`config.mk`:
```
export PLATFORM = asap7
export DESIGN_NAME = axil_mem_bridge
export DESIGN_NICKNAME = d
export VERILOG_FILES = /design/src/rtl/axil_mem_bridge_pkg.sv /design/src/rtl/axil_skid_slot.sv /design/src/rtl/axil_mem_bridge.sv
export SDC_FILE = /design/constraint.sdc
export NUM_CORES = 1
export LEC_CHECK = 0
export ABC_CLOCK_PERIOD_IN_PS = 851
export BUFFER_PORTS_ARGS = -buffer_cell BUFx2_ASAP7_75t_R
export CAP_MARGIN = 30
export CELL_PAD_IN_SITES_DETAIL_PLACEMENT = 0
export CELL_PAD_IN_SITES_GLOBAL_PLACEMENT = 2
export CORE_MARGIN = 1
export CORE_UTILIZATION = 35
export CORNER = TC
export DETAILED_ROUTE_END_ITERATION = 16
export GPL_ROUTABILITY_DRIVEN = 0
export MAX_ROUTING_LAYER = M5
export PLACE_DENSITY = 0.87
export SYNTH_ARGS = -nofsm -noshare
export SYNTH_HDL_FRONTEND = slang
export SYNTH_HIERARCHICAL = 1
export SYNTH_MINIMUM_KEEP_SIZE = 0
export SYNTH_SLANG_ARGS = --single-unit
```
`constraint.sdc`:
```
# times in ps, capacitances in fF
create_clock -name clk -period 851 [get_ports clk]
set_clock_uncertainty 20 [all_clocks]
set_input_delay 170.2 -clock clk [delete_from_list [all_inputs] [get_ports clk]]
set_output_delay 170.2 -clock clk [all_outputs]
set_load 1 [all_outputs]
```
`src/rtl/axil_mem_bridge_pkg.sv`:
```
// Shared types and constants for the AXI4-Lite to mem request/ack bridge.
// The FSM encoding and the AXI response codes live here so the top and any future siblings agree.
package axil_mem_bridge_pkg;

  typedef enum logic [2:0] {
    StIdle,
    StWReq,
    StWResp,
    StRReq,
    StRResp
  } state_e;

  localparam logic [1:0] RESP_OKAY   = 2'b00;
  localparam logic [1:0] RESP_SLVERR = 2'b10;

  function automatic logic word_aligned(input logic [1:0] addr_lsb);
    return addr_lsb == 2'b00;
  endfunction

endpackage

```
`src/rtl/axil_skid_slot.sv`:
```
// One-entry valid/ready holding register. The entry is held until pop_i, and ready is registered
// so it stays low while reset is asserted and for the first cycle afterwards.
module axil_skid_slot #(
  parameter int unsigned Width = 32
) (
  input  logic             clk_i,
  input  logic             rst_ni,
  input  logic             valid_i,
  output logic             ready_o,
  input  logic [Width-1:0] data_i,
  output logic             valid_o,
  output logic [Width-1:0] data_o,
  input  logic             pop_i
);

  logic             full_q, full_d;
  logic             ready_q;
  logic [Width-1:0] data_q, data_d;

  always_comb begin
    full_d = full_q;
    data_d = data_q;
    if (full_q) begin
      if (pop_i) begin
        full_d = 1'b0;
      end
    end else if (valid_i && ready_q) begin
      full_d = 1'b1;
      data_d = data_i;
    end
  end

  always_ff @(posedge clk_i or negedge rst_ni) begin
    if (!rst_ni) begin
      full_q  <= 1'b0;
      ready_q <= 1'b0;
      data_q  <= '0;
    end else begin
      full_q  <= full_d;
      ready_q <= !full_d;
      data_q  <= data_d;
    end
  end

  assign ready_o = ready_q;
  assign valid_o = full_q;
  assign data_o  = data_q;

endmodule

```
`src/rtl/axil_mem_bridge.sv`:
```
// AXI4-Lite slave bridging to a single-outstanding mem_w/mem_r request/ack interface, with
// alignment/strobe checks and a per-access timeout that turns a missing ack into SLVERR.
module axil_mem_bridge
  import axil_mem_bridge_pkg::*;
#(
  parameter int unsigned ADDR_WIDTH     = 32,
  parameter int unsigned DATA_WIDTH     = 32,
  parameter int unsigned TIMEOUT_CYCLES = 16
) (
  input  logic                    clk,
  input  logic                    rst,
  input  logic [ADDR_WIDTH-1:0]   s_awaddr,
  input  logic                    s_awvalid,
  output logic                    s_awready,
  input  logic [DATA_WIDTH-1:0]   s_wdata,
  input  logic [DATA_WIDTH/8-1:0] s_wstrb,
  input  logic                    s_wvalid,
  output logic                    s_wready,
  output logic [1:0]              s_bresp,
  output logic                    s_bvalid,
  input  logic                    s_bready,
  input  logic [ADDR_WIDTH-1:0]   s_araddr,
  input  logic                    s_arvalid,
  output logic                    s_arready,
  output logic [DATA_WIDTH-1:0]   s_rdata,
  output logic [1:0]              s_rresp,
  output logic                    s_rvalid,
  input  logic                    s_rready,
  output logic                    mem_w_req,
  output logic [ADDR_WIDTH-1:0]   mem_w_addr,
  output logic [DATA_WIDTH-1:0]   mem_w_data,
  input  logic                    mem_w_ack,
  output logic                    mem_r_req,
  output logic [ADDR_WIDTH-1:0]   mem_r_addr,
  input  logic [DATA_WIDTH-1:0]   mem_r_data,
  input  logic                    mem_r_ack
);

  localparam int unsigned StrbW = DATA_WIDTH / 8;
  localparam int unsigned CntW  = (TIMEOUT_CYCLES > 1) ? $clog2(TIMEOUT_CYCLES) : 1;
  localparam logic [CntW-1:0] CntLast = CntW'(TIMEOUT_CYCLES - 1);

  state_e state_q, state_d;
  logic [CntW-1:0]       cnt_q, cnt_d;
  logic [1:0]            bresp_q, bresp_d;
  logic [1:0]            rresp_q, rresp_d;
  logic [DATA_WIDTH-1:0] rdata_q, rdata_d;
  logic                  last_was_write_q, last_was_write_d;

  logic                  aw_full, w_full, ar_full;
  logic [ADDR_WIDTH-1:0] aw_addr, ar_addr;
  logic [DATA_WIDTH-1:0] w_data;
  logic [StrbW-1:0]      w_strb;
  logic                  pop_wr, pop_rd;
  logic                  wr_ready, rd_ready, grant_wr;

  axil_skid_slot #(
    .Width(ADDR_WIDTH)
  ) u_aw_slot (
    .clk_i  (clk),
    .rst_ni (rst),
    .valid_i(s_awvalid),
    .ready_o(s_awready),
    .data_i (s_awaddr),
    .valid_o(aw_full),
    .data_o (aw_addr),
    .pop_i  (pop_wr)
  );

  axil_skid_slot #(
    .Width(DATA_WIDTH + StrbW)
  ) u_w_slot (
    .clk_i  (clk),
    .rst_ni (rst),
    .valid_i(s_wvalid),
    .ready_o(s_wready),
    .data_i ({s_wstrb, s_wdata}),
    .valid_o(w_full),
    .data_o ({w_strb, w_data}),
    .pop_i  (pop_wr)
  );

  axil_skid_slot #(
    .Width(ADDR_WIDTH)
  ) u_ar_slot (
    .clk_i  (clk),
    .rst_ni (rst),
    .valid_i(s_arvalid),
    .ready_o(s_arready),
    .data_i (s_araddr),
    .valid_o(ar_full),
    .data_o (ar_addr),
    .pop_i  (pop_rd)
  );

  assign wr_ready = aw_full && w_full;
  assign rd_ready = ar_full;
  // Round-robin on a tie: serve whichever kind did not go last.
  assign grant_wr = wr_ready && (!rd_ready || !last_was_write_q);

  always_comb begin
    state_d          = state_q;
    cnt_d            = cnt_q;
    bresp_d          = bresp_q;
    rresp_d          = rresp_q;
    rdata_d          = rdata_q;
    last_was_write_d = last_was_write_q;
    unique case (state_q)
      StIdle: begin
        if (grant_wr) begin
          last_was_write_d = 1'b1;
          if (!word_aligned(aw_addr[1:0]) || (w_strb != {StrbW{1'b1}})) begin
            bresp_d = RESP_SLVERR;
            state_d = StWResp;
          end else begin
            cnt_d   = '0;
            state_d = StWReq;
          end
        end else if (rd_ready) begin
          last_was_write_d = 1'b0;
          if (!word_aligned(ar_addr[1:0])) begin
            rresp_d = RESP_SLVERR;
            rdata_d = '0;
            state_d = StRResp;
          end else begin
            cnt_d   = '0;
            state_d = StRReq;
          end
        end
      end
      StWReq: begin
        // Ack is checked before the abort so a last-cycle ack still completes as OKAY.
        if (mem_w_ack) begin
          bresp_d = RESP_OKAY;
          state_d = StWResp;
        end else if (cnt_q == CntLast) begin
          bresp_d = RESP_SLVERR;
          state_d = StWResp;
        end else begin
          cnt_d = cnt_q + 1'b1;
        end
      end
      StWResp: begin
        if (s_bready) begin
          state_d = StIdle;
        end
      end
      StRReq: begin
        if (mem_r_ack) begin
          rresp_d = RESP_OKAY;
          rdata_d = mem_r_data;
          state_d = StRResp;
        end else if (cnt_q == CntLast) begin
          rresp_d = RESP_SLVERR;
          rdata_d = '0;
          state_d = StRResp;
        end else begin
          cnt_d = cnt_q + 1'b1;
        end
      end
      StRResp: begin
        if (s_rready) begin
          state_d = StIdle;
        end
      end
      default: state_d = StIdle;
    endcase
  end

  // Slots free on entry to the response state so the next request can be captured during B/R.
  assign pop_wr = (state_d == StWResp) && (state_q != StWResp);
  assign pop_rd = (state_d == StRResp) && (state_q != StRResp);

  always_ff @(posedge clk or negedge rst) begin
    if (!rst) begin
      state_q          <= StIdle;
      cnt_q            <= '0;
      bresp_q          <= RESP_OKAY;
      rresp_q          <= RESP_OKAY;
      rdata_q          <= '0;
      last_was_write_q <= 1'b0;
    end else begin
      state_q          <= state_d;
      cnt_q            <= cnt_d;
      bresp_q          <= bresp_d;
      rresp_q          <= rresp_d;
      rdata_q          <= rdata_d;
      last_was_write_q <= last_was_write_d;
    end
  end

  assign mem_w_req  = (state_q == StWReq);
  assign mem_r_req  = (state_q == StRReq);
  assign mem_w_addr = aw_addr;
  assign mem_w_data = w_data;
  assign mem_r_addr = ar_addr;
  assign s_bvalid   = (state_q == StWResp);
  assign s_rvalid   = (state_q == StRResp);
  assign s_bresp    = bresp_q;
  assign s_rresp    = rresp_q;
  assign s_rdata    = rdata_q;

endmodule

```
# Word-level counts from Yosys, hierarchy flattened
# Cells that the tools add are included.
totals:
  reg_bits: 150
  elab_cells: 115
  output_inout_bits: 139
classes:
  eq_ne: 22
  addsub: 1
  mux: 45
  reduce_logical: 29
  n_bitwise: 3
ops:
  columns: ["op", "n"]
  rows:
  - ["two-way mux 32 bit", 5]
  - ["one-hot mux 32 bit (2 select lines)", 1]
  - ["two-way mux 4 bit", 7]
  - ["two-way mux 3 bit", 9]
  - ["two-way mux 2 bit", 9]
  - ["one-hot mux 3 bit (5 select lines)", 1]
  - ["!= test 2 bit, second input constant", 6]
  - ["one-hot mux 4 bit (3 select lines)", 1]
  - ["two-way mux 1 bit", 10]
  - ["equality test 3 x 2 -> 1 bit, second input constant", 3]
  - ["!= test 3 bit, second input constant", 3]
  - ["one-hot mux 2 bit (2 select lines)", 2]
  - ["AND reduction 2 bit", 4]
  - ["logical AND 1 bit", 7]
  - ["equality test 3 bit, second input constant", 2]
  - ["zero test 1 bit", 6]
  - ["!= test 3 x 1 -> 1 bit, second input constant", 2]
  - ["!= test 3 x 2 -> 1 bit, second input constant", 2]
  - ["AND reduction 6 bit", 1]
  - ["nonzero test 2 bit", 3]
  - ["AND reduction 5 bit", 1]
  - ["adder 4 x 1 -> 4 bit, second input constant", 1]
  - ["equality test 4 bit, second input constant", 1]
  - ["zero test 2 bit", 2]
  - ["other kinds (8)", 11]

# Depth between registers and ports, before layout
# Gate-level depths: netlist (run 1).
logic_depth:
  word_depth: 11
  depth_mapped: 8
  ltp_nobuf: 7

# By module
# Netlist (run 1), hierarchy kept.
by_module_without_submodules:
  columns: ["module", "seq_area_each_um2", "area_each_um2", "cells_each", "n_inst"]
  rows:
  - ["axil_skid_slot at u_ar_slot ...", 12.889, 22.380, 152, 2]
  - ["axil_mem_bridge", 15.921, 29.116, 196, 1]
  - ["axil_skid_slot at u_w_slot", 14.405, 25.121, 170, 1]

# Worst setup path after synthesis (run 1)
# Ideal clock, no wire load.
synth_timing:
  path_type: "input-to-reg"
  from: "input port mem_r_ack"
  to: "register cnt_q[3]"
  setup_ps: 19.7
  arrival_ps: 311.2
  stages: 5
  path_slack_ps: 500.2
  path_cell_list: "INVx1 > OR4x1 > OA211x2 > NAND2x1 > AO21x1"
synth_via:
  elab_chain_len: 2
synth_rtl:
  columns: ["element", "line_no", "source"]
  rows:
  - ["start, declared", "axil_mem_bridge.sv:36", "input logic mem_r_ack"]
  - ["!= test 2 bit (no source line)", null, null]
  - ["AND reduction 6 bit (no source line)", null, null]
  - ["end signal, assigned", "axil_mem_bridge.sv:184", "cnt_q <= cnt_d;"]
  - ["end, declared", "axil_mem_bridge.sv:44", "logic [CntW-1:0] cnt_q, cnt_d;"]
# No other way between the ends.
# A chain may end at the register's enable or synchronous reset.

# Worst setup path after layout (run 1)
layout_timing:
  from: "register state_q[0]"
  to: "output port mem_r_req"
layout_via:
  elab_chain_len: 1
layout_rtl:
  columns: ["element", "line_no", "source"]
  rows:
  - ["start, declared", "axil_mem_bridge.sv:43", "state_e state_q, state_d;"]
  - ["start signal, assigned", "axil_mem_bridge.sv:176", "state_q <= StIdle;"]
  - ["start signal, assigned", "axil_mem_bridge.sv:183", "state_q <= state_d;"]
  - ["equality test 3 x 2 -> 1 bit", "axil_mem_bridge.sv:193", "assign mem_r_req = (state_q == StRReq);"]
  - ["end, declared", "axil_mem_bridge.sv:33", "output logic mem_r_req,"]
# No other way between the ends.

==> out/results.ini, run 1 <==
[yosys]
synthFlopType = DFFASRHQNx1
synth_top_area_share_pct = 56.7
synthCells = 670
yosysMostFrequentCell = INVx1
synth.distinct_cells = 29
ys_seq_elements = 148
ys_async_sr_fraction_pct = 100
avgSynthCellArea_um2 = 0.148
yosysTopAreaCell = DFFASRHQNx1
synth.top_cells.by_count = INVx1, DFFASRHQNx1, AND4x1
ys_top_cells_by_area = DFFASRHQNx1, AND4x1, INVx1
yosysWarnings = 35
synth_area_um2 = 99.0
synth_seq_area_share_pct = 56.7

[worst_hold_path]
hold_class = register to register
min_to = s_bresp[1]
hp-start = s_bresp[1]
hold-path-cell-count = 1

[floorplanning]
coreArea_um2 = 276
die_height_um = 18.8
initial_core_util_pct = 35.9
rows = 61
die_area_um2 = 354
die_w_um = 18.8
io_pins = 280

[worst_setup_path]
worstPathRequired_ps = 661
path_class = register to output pin
r2r_cells = 8
critPathCaptureType = output pin
worstReg2RegStart = u_aw_slot/valid_o
start_kind = register
regToRegSetupSlack_ps = 447
regToRegEndpoint = u_ar_slot/ready_o
crit_arrival_ps = 283
path_max_fanout = 8

[place]
post-dp-hpwl_mm = 1.74
portBuffers = 277
place_inst = 1166

[job]
max_cap_viol_count = 0

[pwr]
p_total_w = 0.000972
p_per_area_nw_per_um2 = 7480
leakage_nw = 83.7
ir_drop_v = 0.00181

[route]
via_per_inst = 6.42
wl_m4_um = 240
drc = 0
num_vias = 7694
drtIter0Drc = 246
dr.pass1.iters = 4
postRouteAntennaNets = 0
wl_m2_um = 995
top_layer_used = M5
wl_m3_mm = 1.06
wl_mm = 2.46
routedWlPerCell_um = 2.05

[clock_network]
h-tree-depth = 4
clkLatencyLatePin_ps = 86
postCtsSetupBuffers = 0
cts-resized-gates = 0
clockBufferDepth = 2
clkSinkCount = 148
cts_buffers = 17
cts_hold_buf = 0
cts_root_buf = BUFx4
clk_pin_slew_ps = 16
cts_tree = done

[final_layout]
area_growth_pct = 31.2
final_util_pct = 47.1
filler_cell_count = 1494
multi_input_area_um2 = 30.3
diodes = 0
seq_area_um2 = 56.1
drive_gt1_share_pct = 34.3
finalNetCount = 1204
layoutNonFillerInstCount = 1198

[grt]
grt_max_degree = 80
overflow = 0
grt_util_all_layers_pct = 10.9
grt_pass1_wl_mm = 3.81
grt_pass1_vias = 7209

[timing]
max_freq_mhz = 2110
worst_pin_slew_ps = 220
setup_viol = 0
finalHoldViolCount = 0
final.setup.tns_ps = 0
drv_slew = 0
min_period_ps = 474
fin_crit_sh_pct = 55.7
relSlewSlack_pct = 31.2
rsz0062_at_grt = false

[run_status]
status = completed

## flip-flops by register name, indices dropped and copies added, names as in the netlist, 3 cells and up
| signal | count |
|---|---|
| u_w_slot/data_o | 36 |
| s_rdata | 32 |
| u_ar_slot/data_o | 32 |
| u_aw_slot/data_o | 32 |
| cnt_q | 4 |
| state_q | 3 |
## layer usage
layer	global-route usage, %	vias to the layer above
M7	-	-
M6	-	0
M5	3.94	0
M4	3.61	167
M3	14.6	544
M2	19.3	4085
M1	-	2898
## where the power goes
group | internal (W) | switching [W]
Sequential | 0.000319 | 0.0000352
Clock | 0.000108 | 0.0000841
Combinational | 0.000197 | 0.000229
## cell families after synthesis
group | count (synthesis) | share of synthesized area (%)
AO/OA/AOI/OAI | 157 | 16.3
buffers and inverters | 217 | 12.5
flip-flops | 148 | 56.7
other | 5 | 0.221
AND/OR/NAND/NOR | 143 | 14.3
## cell usage in the layout, fill, tap and decap left out, types with 3 or more instances in the layout
cell type	instances
DFFASRHQNx1	148
INVx1	159
NOR2x1	3
OR3x1	7
AND4x1	100
OAI21x1	6
TIEHIx1	148
OR3x2	3
BUFx2	278
AO21x2	34
AOI21x1	9
NAND2x1	10
INVx4	7
AO21x1	65
OR4x1	5
AO32x1	33
BUFx3	6
BUFx10	19
AND2x2	5
AND3x1	8
OA21x2	4
## critical path, cell delays in order (launching register included)
cell	delay, ps
DFFASRHQNx1	85
INVx1	48
AND3x1	40
BUFx2	24
## how the worst max path moves through the flow
stage | start | to | slack (ps) | cells after the start
2_1_floorplan | mem_r_ack | cnt_q[3] | 500 | 5
3_3_place_gp | s_arvalid | u_ar_slot/data_o[22] | 438 | 4
3_5_place_dp | s_arvalid | u_ar_slot/data_o[23] | 438 | 4
4_1_cts | state_q[0] | mem_r_req | 375 | 3
5_1_grt | state_q[0] | mem_r_req | 363 | 3
6_report | state_q[0] | mem_r_req | 377 | 3
## area by class of cell
| cell class | instances | area share, % |
|---|---|---|
| clock buffer | 23 | 3.31 |
| tap | 122 | 2.74 |
| multi-input combinational | 300 | 23.3 |
| timing repair buffer | 284 | 16.1 |
| clock inverter | 9 | 0.774 |
| inverter | 162 | 5.53 |
| tie | 150 | 5.05 |
| sequential | 148 | 43.2 |
## stage by stage
step                      hold slack [ps]  area, um2  setup WS [ps]
after global placement               38.2        125            438
after CTS                            38.2        130            375
final                                38.3        130            377
after floorplan                      36.1        105            500
after global routing                 40.1        130            363
after detailed placement             38.3        125            438
Power figures use the tool's default switching activity.
==> run 2, diff against run 1 <==
ABC_CLOCK_PERIOD_IN_PS = 422   (was 851)
CORE_UTILIZATION = 29   (was 35)
PLACE_DENSITY = 0.77   (was 0.87)
clock period = 422 ps   (was 851 ps; I/O delays follow)
==> run 2 against run 1 <==
Net effect:
- final cell count is 4.5% higher
- clock power grew 98%
- power grew 100%
- worst setup slack worse by 340 ps
- utilization shrank 7.7 points
- hold slack worse by 33 ps
- via count is 3.7% higher
- sequential share of layout area fell by 1.1 points
- combinational power up 110%
- critical path type unchanged
- critical endpoint unchanged
==> out/results.ini, run 2 (same netlist as run 1, synthesis figures left out) <==
[grt]
grt_max_degree = 52  ; was 80
grt_pass1_vias = 7486  ; was 7209
grt_util_all_layers_pct = 9.81  ; was 10.9%
overflow = 0  ; unchanged
grt_pass1_wl_mm = 3.98  ; was 3.81 mm

[timing]
finalHoldViolCount = 0  ; unchanged
worst_pin_slew_ps = 152  ; was 220 ps
min_period_ps = 382
max_freq_mhz = 2620
rsz0062_at_grt = false  ; unchanged
fin_crit_sh_pct = 90.6
finalHoldWorstSlack_ps = 5.07  ; was 38.3 ps
relSlewSlack_pct = 52.5  ; was 31.2%
setup_viol = 0  ; unchanged
drv_slew = 0  ; unchanged
final.setup.tns_ps = 0  ; unchanged

[floorplanning]
initial_core_util_pct = 29.3  ; was 35.9%
die_area_um2 = 419  ; was 354 um2
die_height_um = 20.5  ; was 18.8 um
io_pins = 280  ; unchanged
die_w_um = 20.5  ; was 18.8 um
coreArea_um2 = 338  ; was 276 um2
rows = 68  ; was 61

[clock_network]
clk_pin_slew_ps = 16  ; about the same
postCtsSetupBuffers = 0  ; unchanged
cts_tree = done  ; unchanged
clockBufferDepth = 2  ; unchanged
h-tree-depth = 4  ; unchanged
clkLatencyLatePin_ps = 86  ; about the same
cts_root_buf = BUFx4  ; unchanged
clkSinkCount = 148  ; unchanged
cts-resized-gates = 0  ; unchanged
cts_buffers = 17  ; unchanged

[final_layout]
seq_area_um2 = 56.1  ; unchanged
area_growth_pct = 34.6  ; was 31.2%
final_util_pct = 39.4  ; was 47.1%
filler_cell_count = 1821  ; was 1494
final_common_cell = BUFx2  ; unchanged
layoutNonFillerInstCount = 1252  ; was 1198
finalNetCount = 1245  ; was 1204
final_cell_mix = BUFx2, INVx1, DFFASRHQNx1, TIEHIx1, AND4x1  ; unchanged
diodes = 0  ; unchanged
multi_input_area_um2 = 30.3  ; unchanged
drive_gt1_share_pct = 36.6  ; was 34.3%
largest_register_ffs = 36  ; unchanged

[worst_setup_path]
worstPathRequired_ps = 318  ; was 661 ps
crit_arrival_ps = 278  ; was 283 ps
critPathBufInv = 2  ; unchanged
path_class = register to output pin  ; unchanged
critPathTopFamily = flip-flops  ; unchanged
start_kind = register  ; unchanged
slowest_stage = DFFASRHQNx1  ; unchanged
r2r_cells = 5  ; was 8
crit_path_max_incr_delay_ps = 83  ; was 85 ps
critPathCaptureType = output pin  ; unchanged
path_max_fanout = 8  ; unchanged
crit_path_cell_trace = INVx1, AND3x1, BUFx2  ; unchanged
path_depth = 3  ; unchanged

[route]
drtIter0Drc = 248  ; was 246
dr.pass1.iters = 5  ; was 4
drc = 0  ; unchanged
wl_mm = 2.62  ; was 2.46 mm
routedWlPerCell_um = 2.09  ; was 2.05 um
num_vias = 7976  ; was 7694
postRouteAntennaNets = 0  ; unchanged
via_per_inst = 6.37  ; was 6.42

[worst_hold_path]
hold_class = primary input to async pin  ; was register to register

[place]
place_inst = 1188  ; was 1166
portBuffers = 277  ; unchanged
post-dp-hpwl_mm = 1.88  ; was 1.74 mm

[pwr]
leakage_nw = 87.1  ; was 83.7 nW
ir_drop_v = 0.00345  ; was 0.00181 V
p_per_area_nw_per_um2 = 14800  ; was 7480 nW/um2
swShare_pct = 36.2  ; was 35.8%
seqPwrFrac_pct = 36.2  ; was 36.4%
comb_power_share_pct = 44.5  ; was 43.8%
switchingPower_w = 0.000714  ; was 0.000348 W
clkPwrFrac_pct = 19.3  ; was 19.8%
internal-power_w = 0.00126  ; was 0.000624 W

[run_status]
status = completed  ; unchanged

[job]
max_cap_viol_count = 0  ; unchanged

## run 2: cell type report
type / instances / share of cell area (%)
Clock buffer: 21 / 3.04
Clock inverter: 10 / 0.657
Inverter: 162 / 5.40
Multi-Input combinational cell: 300 / 22.7
Sequential cell: 148 / 42.1
Tap cell: 136 / 2.98
Tie cell: 150 / 4.93
Timing Repair Buffer: 325 / 18.1
## run 2: final timing paths
path	start	endpoint	slack [ps]
min in group clk	s_rready	state_q[2]	8
hold / removal	rst	u_w_slot/data_o[14]	5
setup reg to reg	cnt_q[0]	s_rdata[29]	104
setup / recovery	state_q[0]	mem_r_req	40
max in group asynchronous	rst	u_ar_slot/data_o[5]	270
hold reg to reg	u_aw_slot/data_o[28]	u_aw_slot/data_o[28]	38
## run 2: per-layer routing
metal / track usage (%) / vias to the layer above / routed length (um)
M7: - / - / 0
M6: - / 0 / 0
M5: 2.56 / 0 / 143
M4: 4.14 / 146 / 335
M3: 12.7 / 535 / 1080
M2: 18.2 / 4316 / 1060
M1: - / 2979 / -
## run 2: power groups by stage
stage | registers, W | clock network, W | logic [W]
2_1_floorplan | 0.000708 | 0 | 0.000638
3_3_place_gp | 0.000721 | 0 | 0.000881
3_5_place_dp | 0.000723 | 0 | 0.000879
4_1_cts | 0.000714 | 0.000390 | 0.000888
5_1_grt | 0.000723 | 0.000401 | 0.000934
6_report | 0.000714 | 0.000380 | 0.000878
## run 2: stage by stage
| step | total power [W] | area [um2] | setup slack [ps] |
|---|---|---|---|
| final | 0.00197 | 133 | 39.7 |
| after global routing | 0.00206 | 133 | 23.2 |
| after CTS | 0.00199 | 133 | 36.3 |
| after detailed placement | 0.00160 | 126 | 108 |
| after global placement | 0.00160 | 126 | 115 |
| after floorplan | 0.00135 | 105 | 122 |
## run 2: repair_timing
action	4_1_cts	5_1_grt
hold buffers	33	0
endpoints found under the setup margin	0	0
endpoints found under the hold margin	59	0
==> run 3, diff against run 2 <==
PLACE_DENSITY = 0.78   (was 0.77)
SYNTH_HIERARCHICAL = default   (was 1)
SYNTH_MINIMUM_KEEP_SIZE = default   (was 0)
==> run 3 against run 2 <==
Net effect:
- global-route usage shrank 0.63 points
- first-iteration DRC count shrank 31%
- final cell count grew 1.0%
- sequential share of layout area grew 0.18 points
- hold slack gained 3.5 ps
- sequential power grew 7.4%
- register-to-register slack lost 17 ps
- combinational power shrank 7.1%
- highest routed layer unchanged
==> out/results.ini, run 3 <==
[pwr]
p_total_w = 0.00195  ; was 0.00197 W
swShare_pct = 33.2  ; was 36.2%
comb_power_share_pct = 41.7  ; was 44.5%
leakage_nw = 91.3  ; was 87.1 nW
switchingPower_w = 0.000649  ; was 0.000714 W
seqPwrFrac_pct = 39.2  ; was 36.2%
ir_drop_v = 0.00292  ; was 0.00345 V
p_per_area_nw_per_um2 = 14700  ; was 14800 nW/um2
clkPwrFrac_pct = 19.0  ; was 19.3%
internal-power_w = 0.00131  ; was 0.00126 W

[route]
postRouteAntennaNets = 0  ; unchanged
routedWlPerCell_um = 1.86  ; was 2.09 um
drc = 0  ; unchanged
num_vias = 7233  ; was 7976
wl_mm = 2.35  ; was 2.62 mm
drtIter0Drc = 170  ; was 248
dr.pass1.iters = 4  ; was 5
via_per_inst = 5.72  ; was 6.37

[yosys]
ys_seq_elements = 148  ; unchanged
synth.top_cells.by_count = DFFASRHQNx1, INVx1, AO21x1  ; was INVx1, DFFASRHQNx1, AND4x1
ys_async_sr_fraction_pct = 100  ; unchanged
avgSynthCellArea_um2 = 0.145  ; was 0.148 um2
synth_area_um2 = 95.9  ; was 99.0 um2
yosysTopAreaCell = DFFASRHQNx1  ; unchanged
synthCells = 660  ; was 670
ys_top_cells_by_area = DFFASRHQNx1, AO21x1, INVx1  ; was DFFASRHQNx1, AND4x1, INVx1
synth.distinct_cells = 31  ; was 29
synth_top_area_share_pct = 58.5  ; was 56.7%
synth_seq_area_share_pct = 58.5  ; was 56.7%
yosysWarnings = 1  ; was 35
yosysMostFrequentCell = DFFASRHQNx1  ; was INVx1
synthFlopType = DFFASRHQNx1  ; unchanged

[timing]
max_freq_mhz = 2570  ; was 2620 MHz
relSlewSlack_pct = 44.1  ; was 52.5%
final.setup.tns_ps = 0  ; unchanged
worst_pin_slew_ps = 179  ; was 152 ps
finalHoldViolCount = 0  ; unchanged
min_period_ps = 389  ; was 382 ps
drv_slew = 0  ; unchanged
setup_viol = 0  ; unchanged
rsz0062_at_grt = false  ; unchanged
fin_crit_sh_pct = 92.2  ; was 90.6%

[floorplanning]
initial_core_util_pct = 29.2  ; was 29.3%
io_pins = 280  ; unchanged
coreArea_um2 = 328  ; was 338 um2
rows = 67  ; was 68
die_w_um = 20.2  ; was 20.5 um
die_area_um2 = 407  ; was 419 um2
die_height_um = 20.2  ; was 20.5 um

[final_layout]
filler_cell_count = 1711  ; was 1821
final_common_cell = BUFx2  ; unchanged
largest_register_ffs = 36  ; unchanged
final_cell_mix = BUFx2, DFFASRHQNx1, TIEHIx1  ; was BUFx2, INVx1, DFFASRHQNx1, TIEHIx1, AND4x1
area_growth_pct = 38.3  ; was 34.6%
drive_gt1_share_pct = 41.9  ; was 36.6%
final_area_um2 = 133  ; about the same
finalNetCount = 1260  ; was 1245
diodes = 0  ; unchanged

[worst_setup_path]
path_max_fanout = 14  ; was 8
worstReg2RegStart = state_q[2]  ; was cnt_q[0]
crit_start = state_q[0]  ; unchanged
crit_arrival_ps = 285  ; was 278 ps
slowest_stage = DFFASRHQNx1  ; unchanged
critPathCaptureType = output pin  ; unchanged
start_kind = register  ; unchanged
critPathBufInv = 2  ; unchanged
r2r_cells = 6  ; was 5
worstPathRequired_ps = 318  ; about the same
crit_path_max_incr_delay_ps = 81  ; was 83 ps
path_class = register to output pin  ; unchanged
critPathTopFamily = flip-flops  ; unchanged
crit_path_cell_trace = INVx2, AND3x2, BUFx2  ; was INVx1, AND3x1, BUFx2
path_depth = 3  ; unchanged

[clock_network]
postCtsSetupBuffers = 0  ; unchanged
clkSinkCount = 148  ; unchanged
cts_root_buf = BUFx4  ; unchanged
h-tree-depth = 4  ; unchanged
clk_pin_slew_ps = 18  ; was 16 ps
cts_tree = done  ; unchanged
cts_buffers = 17  ; unchanged
clkLatencyLatePin_ps = 85  ; was 86 ps
clockBufferDepth = 2  ; unchanged

[grt]
grt_pass1_vias = 7082  ; was 7486
grt_util_all_layers_pct = 9.18  ; was 9.81%
overflow = 0  ; unchanged
grt_pass1_wl_mm = 3.63  ; was 3.98 mm
grt_max_degree = 67  ; was 52

[worst_hold_path]
hold_class = primary input to register  ; was primary input to async pin
hold-path-cell-count = 3
hp-start = mem_w_ack

[place]
portBuffers = 277  ; unchanged
placed_area_um2 = 123  ; was 126 um2
post-dp-hpwl_mm = 1.71  ; was 1.88 mm

[job]
max_cap_viol_count = 0  ; unchanged

[run_status]
status = completed  ; unchanged

==> run 3: worst register-to-register path: stages (launching register included) <==
cell and delay [ps]:
DFFASRHQNx1 92, AND3x4 53, AND2x4 22, AND3x2 20, AOI21x1 12, BUFx3 44
AO32x1 49
==> run 3: cell type report <==
type                            instances  area, um2  share of cell area, %
Sequential cell                       148       56.1                   42.3
Inverter                              147       6.44                   4.86
Multi-Input combinational cell        297       28.2                   21.3
Clock buffer                           23       4.21                   3.18
Timing Repair Buffer                  358       26.6                   20.1
Clock inverter                          8      0.612                  0.462
Tap cell                              134       3.91                   2.95
Tie cell                              150       6.56                   4.95
==> run 3: kinds of logic (layout without fill, tap and decap cells) <==
kind of cell	Yosys count	count (layout)	share of synthesized area (%)
buffers and inverters	213	536	12.0
AOI/OAI and AO/OA	158	158	16.2
DFF	148	148	58.5
and+or+nand+nor	139	139	13.2
other	2	150	0.0912
==> run 3: through the flow <==
stage / setup slack, ps / utilization (%) / hold slack, ps / cells
CTS: 8.96 / 40.1 / 0.0215 / 1249
detailed placement: 93.1 / 37.4 / 40.3 / 1166
global route: 17.8 / 40.4 / 2.94 / 1265
finish: 33.0 / 40.4 / 8.57 / 1265
floorplan: 134 / - / 37.8 / 808
global placement: 94.4 / 37.4 / 40.2 / 1166
==> run 3: timing repair <==
| action | CTS | global route |
|---|---|---|
| hold endpoints to repair | 52 | 19 |
| endpoints found under the setup margin | 0 | 1 |
| hold buffers | 52 | 16 |
| gates resized for setup | 0 | 1 |
==> run 3: worst paths after layout <==
path | end | slack [ps]
max | mem_r_req | 33
min | s_bresp[1] | 9
max reg2reg | s_rdata[7] | 87
min reg2reg | s_rresp[1] | 40
max in group asynchronous | u_ar_slot.data_o[25] | 241
min in group asynchronous | s_rdata[20] | 16
==> run 3: power by group through the flow <==
stage | registers [W] | logic, W | clock network [W]
6_report | 0.000767 | 0.000816 | 0.000372
5_1_grt | 0.000778 | 0.000871 | 0.000393
4_1_cts | 0.000768 | 0.000826 | 0.000381
3_5_place_dp | 0.000777 | 0.000814 | 0
3_3_place_gp | 0.000775 | 0.000814 | 0
2_1_floorplan | 0.000764 | 0.000579 | 0
==> run 3: per-layer routing <==
| metal | wire, um | global-route usage (%) | part of all wire [%] | up-vias |
|---|---|---|---|---|
| M5 | 160 | 3.38 | 6.8 | 0 |
| M1 | - | - | - | 2805 |
| M7 | 0 | - | 0 | - |
| M3 | 1070 | 13.2 | 46 | 434 |
| M6 | 0 | - | 0 | 0 |
| M2 | 915 | 15.6 | 39 | 3815 |
| M4 | 202 | 2.59 | 8.6 | 179 |
